**config.mk**
```make
export PLATFORM = ihp-sg13g2
export DESIGN_NAME = cpu_mem_req_master
export DESIGN_NICKNAME = d
export VERILOG_FILES = /design/src/rtl/cpu_mem_req_master.sv
export SDC_FILE = /design/constraint.sdc
export NUM_CORES = 1
export LEC_CHECK = 0
export BUFFER_PORTS_ARGS = -buffer_cell sg13g2_buf_2
export CAP_MARGIN = 20
export CORE_MARGIN = 24
export CORE_UTILIZATION = 53
export DETAILED_ROUTE_END_ITERATION = 8
export PLACE_DENSITY = 0.81
export RECOVER_POWER = 100
export SKIP_LAST_GASP = 1
export SLEW_MARGIN = 5
export SYNTH_ARGS = -nofsm -noshare
export SYNTH_HDL_FRONTEND = slang
export SYNTH_SLANG_ARGS = --single-unit
```
**constraint.sdc**
```tcl
create_clock -name clockCore -period 1.7 [get_ports clockCore]
set_clock_uncertainty 0.05 [all_clocks]
set_input_delay 0.255 -clock clockCore [delete_from_list [all_inputs] [get_ports clockCore]]
set_output_delay 0.255 -clock clockCore [all_outputs]
set_load 0.05 [all_outputs]
```
**src/rtl/cpu_mem_req_master.sv**
```systemverilog
// Host-side initiator for the cpuMem port: turns single valid/ready register accesses into
// level-held cpuMemReq transactions, waits for the ack pulse and returns data or a timeout.
module cpu_mem_req_master #(
  parameter int unsigned           ADDR_WIDTH   = 8,
  parameter int unsigned           DATA_WIDTH   = 16,
  parameter int unsigned           TIMEOUT      = 64,
  parameter int unsigned           GAP_CYCLES   = 2,
  parameter logic [DATA_WIDTH-1:0] TIMEOUT_DATA = {DATA_WIDTH{1'b1}}
) (
  input  logic                  clockCore,
  input  logic                  resetCore,
  input  logic                  hostReqVld,
  output logic                  hostReqRdy,
  input  logic                  hostReqRd,
  input  logic [ADDR_WIDTH-1:0] hostReqAddr,
  input  logic [DATA_WIDTH-1:0] hostReqWrData,
  output logic                  hostRspVld,
  output logic                  hostRspErr,
  output logic [DATA_WIDTH-1:0] hostRspRdData,
  output logic                  cpuMemReq,
  output logic                  cpuMemRd,
  output logic [ADDR_WIDTH-1:0] cpuMemAddr,
  output logic [DATA_WIDTH-1:0] cpuMemWrData,
  input  logic                  cpuMemAck,
  input  logic [DATA_WIDTH-1:0] cpuMemRdData,
  output logic [7:0]            timeoutCnt
);

  typedef enum logic [1:0] {
    StIdle,
    StReq,
    StGap,
    StDrain
  } state_e;

  localparam int unsigned     GapW      = (GAP_CYCLES > 1) ? $clog2(GAP_CYCLES) : 1;
  localparam logic [15:0]     TimerLast = 16'(TIMEOUT - 1);
  localparam logic [GapW-1:0] GapLast   = GapW'(GAP_CYCLES - 1);

  state_e                state_q, state_d;
  logic [15:0]           timer_q, timer_d;
  logic [GapW-1:0]       gap_q, gap_d;
  logic                  req_q, req_d;
  logic                  rd_q, rd_d;
  logic [ADDR_WIDTH-1:0] addr_q, addr_d;
  logic [DATA_WIDTH-1:0] wr_data_q, wr_data_d;
  logic                  rsp_vld_q, rsp_vld_d;
  logic                  rsp_err_q, rsp_err_d;
  logic [DATA_WIDTH-1:0] rsp_data_q, rsp_data_d;
  logic [7:0]            to_cnt_q, to_cnt_d;

  always_comb begin
    state_d    = state_q;
    timer_d    = timer_q;
    gap_d      = gap_q;
    req_d      = req_q;
    rd_d       = rd_q;
    addr_d     = addr_q;
    wr_data_d  = wr_data_q;
    rsp_vld_d  = 1'b0;
    rsp_err_d  = rsp_err_q;
    rsp_data_d = rsp_data_q;
    to_cnt_d   = to_cnt_q;

    unique case (state_q)
      StIdle: begin
        if (hostReqVld) begin
          rd_d      = hostReqRd;
          addr_d    = hostReqAddr;
          wr_data_d = hostReqWrData;
          req_d     = 1'b1;
          timer_d   = '0;
          state_d   = StReq;
        end
      end
      StReq: begin
        timer_d = timer_q + 16'd1;
        // An ack arriving in the timeout cycle still completes the access normally.
        if (cpuMemAck) begin
          req_d      = 1'b0;
          rsp_vld_d  = 1'b1;
          rsp_err_d  = 1'b0;
          rsp_data_d = rd_q ? cpuMemRdData : '0;
          gap_d      = '0;
          state_d    = StGap;
        end else if (timer_q == TimerLast) begin
          req_d      = 1'b0;
          rsp_vld_d  = 1'b1;
          rsp_err_d  = 1'b1;
          rsp_data_d = TIMEOUT_DATA;
          to_cnt_d   = (to_cnt_q == 8'hff) ? to_cnt_q : to_cnt_q + 8'd1;
          timer_d    = '0;
          state_d    = StDrain;
        end
      end
      StDrain: begin
        // The controller may still complete the abandoned access; its ack is swallowed here.
        timer_d = timer_q + 16'd1;
        if (cpuMemAck || (timer_q == TimerLast)) begin
          gap_d   = '0;
          state_d = StGap;
        end
      end
      StGap: begin
        if (gap_q == GapLast) begin
          state_d = StIdle;
        end else begin
          gap_d = gap_q + GapW'(1);
        end
      end
      default: state_d = StIdle;
    endcase
  end

  always_ff @(posedge clockCore or negedge resetCore) begin
    if (!resetCore) begin
      state_q    <= StIdle;
      timer_q    <= '0;
      gap_q      <= '0;
      req_q      <= 1'b0;
      rd_q       <= 1'b0;
      addr_q     <= '0;
      wr_data_q  <= '0;
      rsp_vld_q  <= 1'b0;
      rsp_err_q  <= 1'b0;
      rsp_data_q <= '0;
      to_cnt_q   <= '0;
    end else begin
      state_q    <= state_d;
      timer_q    <= timer_d;
      gap_q      <= gap_d;
      req_q      <= req_d;
      rd_q       <= rd_d;
      addr_q     <= addr_d;
      wr_data_q  <= wr_data_d;
      rsp_vld_q  <= rsp_vld_d;
      rsp_err_q  <= rsp_err_d;
      rsp_data_q <= rsp_data_d;
      to_cnt_q   <= to_cnt_d;
    end
  end

  assign hostReqRdy    = (state_q == StIdle);
  assign hostRspVld    = rsp_vld_q;
  assign hostRspErr    = rsp_err_q;
  assign hostRspRdData = rsp_data_q;
  assign cpuMemReq     = req_q;
  assign cpuMemRd      = rd_q;
  assign cpuMemAddr    = addr_q;
  assign cpuMemWrData  = wr_data_q;
  assign timeoutCnt    = to_cnt_q;

endmodule

```
* Yosys cells after proc, flatten, opt, wreduce, memory -nomap -nowiden
Cells that the tools add are included. Widths: inputs -> output; s select.
Cells by class: $add $sub $neg 3, eq/ne operators 10, multiplexer cells 26, bitwise logic cells 2, reductions and logical operators 13
Operator list (number):
- $mux 16 | 6
- $pmux 16 s3 | 1
- $add 16x1->16 const B | 1
- $eq 16x6->1 const B | 1
- $mux 1 | 11
- $mux 2 | 5
- $add 8x1->8 const B | 1
- $eq 8x8->1 const B | 1
- $ne 2x2->1 const B | 4
- $pmux 2 s4 | 1
- $reduce_and 4->1 | 2
- $reduce_and 2->1 | 3
- $reduce_and 3->1 | 2
- $reduce_bool 3->1 | 2
- $eq 2x2->1 const B | 2
- $reduce_bool 2->1 | 2
- $ne 3x3->1 const B | 1
- $pmux 1 s3 | 1
- $eq 2x1->1 const B | 1
- $logic_not 2->1 | 1
- $not 1->1 | 2
- $pmux 1 s2 | 1
- $add 1x1->1 const B | 1
- $logic_or 1x1->1 | 1
Word-level totals: bits in registers 71, input port bits 45, output and inout bits 53, word-level logic and storage cells 65

* Depth between registers and ports, before layout
depth after elaboration 4, depth in mapped cells 7, gate-level depth less buffers 4

* Least setup slack after synthesis
Ideal clock, no wire load.
path kind input to register, from in cpuMemAck, to reg to_cnt_q[6], in the netlist timeoutCnt[6], library setup time 124 ps, arrival 1063 ps, required time 1526 ps, slack 463 ps, stages 6, path buffers 2, cell sequence buf_1 nor4_1 nand4_1 buf_4 nor4_2 mux2_1
On the way: word-level cells in the longest chain between the ends 2
RTL lines:
- start: declaration | line 24 | input logic cpuMemAck,
- $not 1->1 (no source line)
- $reduce_and 4->1 (no source line)
- end signal: assignment | line 139 | to_cnt_q <= to_cnt_d;
- end: declaration | line 50 | logic [7:0] to_cnt_q, to_cnt_d;
No other way between the ends. A chain may end at the register's enable or synchronous reset.

* Final worst setup path
from reg state_q[1], to reg to_cnt_q[6], in the netlist timeoutCnt[6]
On the way: word-level cells in the longest chain between the ends 2
RTL lines:
- start: declaration | line 40 | state_e state_q, state_d;
- start signal: assignment | line 117 | state_q <= StIdle;
- start signal: assignment | line 129 | state_q <= state_d;
- $eq 2x1->1 | line 65 | unique case (state_q)
- $reduce_and 4->1 (no source line)
No other way between the ends.

==> metrics.txt <==
total power 6280 uW; effective utilization at floorplan 55.8%; Max-slew headroom 86.9%; Synth Register Bits 71; hold_sp hostReqAddr[3]; # resized after CTS 0; cell area power density 849 mW/mm^2; Max Clk Rate 701 MHz; Hold Path Depth 2; final wirelength 12400 um; crit share post-route 83.9%; Synth top cells by count dfrbpq_1, o21ai_1, mux2_1; Metal4 Routed Length 192 um; Setup TNS Final 0 ns; ANT cells 0; library cells used by synthesis 31; Worst R2R Path Depth 6; Yosys top cell by area dfrbpq_1; Syn. warnings 1; Core Box Area 0.0109 sq mm; static leakage 0.260 uW; setup violators final 0; Place WS 0.270 ns; area share of the largest cell type after synthesis 57.3%; R2R Path Start state_q[1]; Area Growth Syn to Fin 21.8%; post-route ant nets 0; first drt pass iteration count 4; Max Cap Violations 0; Final WS setup 0.274 ns; Hold Vio Cnt, Final 0; vias per cell 5.97; Post-Syn Area per Cell 19.2 sq um; first-pass GRT wire length 19100 um; placed instance area 0.00711 sq mm; Setup CP Type reg2reg; Worst setup EP type flop; I/O pins 98; CTS Buf Count 17; R2R Path End timeoutCnt[6]; fin crit period 1.43 ns; largest net degree at the start of global routing 17; DR WL/cell 27.0 um; GP Congestion 0.522; CTS root buf buf_4; HPWL after detailed placement 9790 um; pins over their fanout limit 1; grt total ovfl 0; Clock Pin Slew Worst Setup and Hold Paths 0.03 ns; Post-CTS Hold Buffers 0; Worst Setup SP state_q[1]; Row Count 27; unrepaired setup endpoints after global routing no; Die Y 155 um; CTS Sinks 71; synthesized cell area 0.00607 sq mm; Worst-Skew Late Latency 0.33 ns; setup bufs post-CTS 0; run status complete, but fails checks; count of pins over their slew limit 0; initial antenna violation count 0; main flop type after synthesis dfrbpq_1; layout cell share with drive strength beyond 1 13.8%; Reg2Reg Setup Slack 0.27 ns; WL Metal2 7300 um; nets@finish 495; Peak supply drop 7.61 mV; cells after synthesis 316; syn_nets 361; Hold EP cpuMemAddr[3]; H-tree lvl count 4; die area 0.0240 sq mm; critical path data arrival time 1.59 ns; Starting DRT DRC Count 111; # DRC 0; failing checks max-fanout violations; GRT Total Usage 7.11%; most frequent cell after synthesis dfrbpq_1; port buffer count 97; crit path launch type flop; CTS tree done; # Taps 0; Worst-Margin Slew 0.329 ns; CTS Buffer Depth 2; Worst Hold Class in2reg; Final Cell Area 0.00739 sq mm; register area share after synthesis 57.3%; Metal3 wire length 4860 um; tightest hold margin 0.0639 ns; Worst Path Required 1.87 ns; vias 2730; die width 155 um; crit path max fanout 8; vias in the first global route 2927; top post-synthesis cells by area dfrbpq_1, mux2_1, o21ai_1
-- layout by cell type, fill, tap and decap left out --
master and n:
nand4_1 6, a221oi_1 1, xor2_1 5, buf_1 91, inv_1 20, nor4_1 12, nand3_1 8, a21oi_1 23
or2_1 2, and2_1 1, and4_1 2, mux2_1 27, nand2b_1 6, nor3_1 3, a22oi_1 2, or3_1 2
nand2_1 19, and3_1 2, dfrbpq_1 71, buf_4 1, buf_8 17, or3_2 1, a21o_1 17, xnor2_1 9
nor2_1 25, nor2b_1 2, buf_2 43, nand3b_1 3, nor4_2 1, o21ai_1 35
-- worst max-delay path, cell delays in order, from the launching register on --
cell and delay, ns:
dfrbpq_1 0.19, buf_1 0.14, nor4_1 0.19, nand4_1 0.17, buf_1 0.17, nor4_1 0.20
mux2_1 0.20
-- cells by family after synthesis --
family,count (synthesis),share of synthesized area [%]
simple gates,95,14.6
compound gates,78,12.8
flops,71,57.3
buf+inv,31,3.83
mux,27,8.07
xor+xnor,14,3.35
-- worst max path at each step --
| stage | depth (start not counted) | to | slack [ns] |
|---|---|---|---|
| floorplan | 6 | timeoutCnt[6] | 0.46 |
| finish | 6 | timeoutCnt[6] | 0.27 |
| detailed placement | 6 | cpuMemWrData[4] | 0.27 |
| CTS | 6 | timeoutCnt[3] | 0.29 |
| global placement | 6 | cpuMemWrData[4] | 0.33 |
| global route | 6 | timeoutCnt[6] | 0.17 |
-- registers in the layout, summed over array words and instances, names as in the netlist --
register       cells
cpuMemAddr         8
cpuMemRd           1
cpuMemReq          1
cpuMemWrData      16
gap_q              1
hostRspErr         1
hostRspRdData     16
hostRspVld         1
state_q            2
timeoutCnt         8
timer_q           16
-- per-stage QoR --
stage / util (%) / instances
6_report: 68.0 / 457
3_3_place_gp: 65.3 / 431
2_1_floorplan: - / 316
5_1_grt: 68.0 / 457
3_5_place_dp: 65.3 / 431
4_1_cts: 69.4 / 457
-- power breakdown --
part | switching, uW | total, uW | internal (uW)
logic | 1330 | 1920 | 589
clock network | 449 | 1170 | 724
registers | 217 | 3190 | 2970
total | 2000 | 6280 | 4280
-- layout make-up --
class	count	area (sq um)
Fill cell	530	3480
Sequential cell	71	3480
Multi-Input combinational cell	214	2340
Timing Repair Buffer	135	1070
Clock buffer	17	392
Inverter	11	59.9
Clock inverter	9	49.0
-- layer usage --
metal,GRT usage [%],share of wire [%],up-vias
Metal5,0,0,-
Metal4,0,1.6,0
Metal3,10.3,39,37
Metal2,19.1,59,1245
Metal1,-,-,1448
Note: power is estimated with default switching activity, not from simulation.
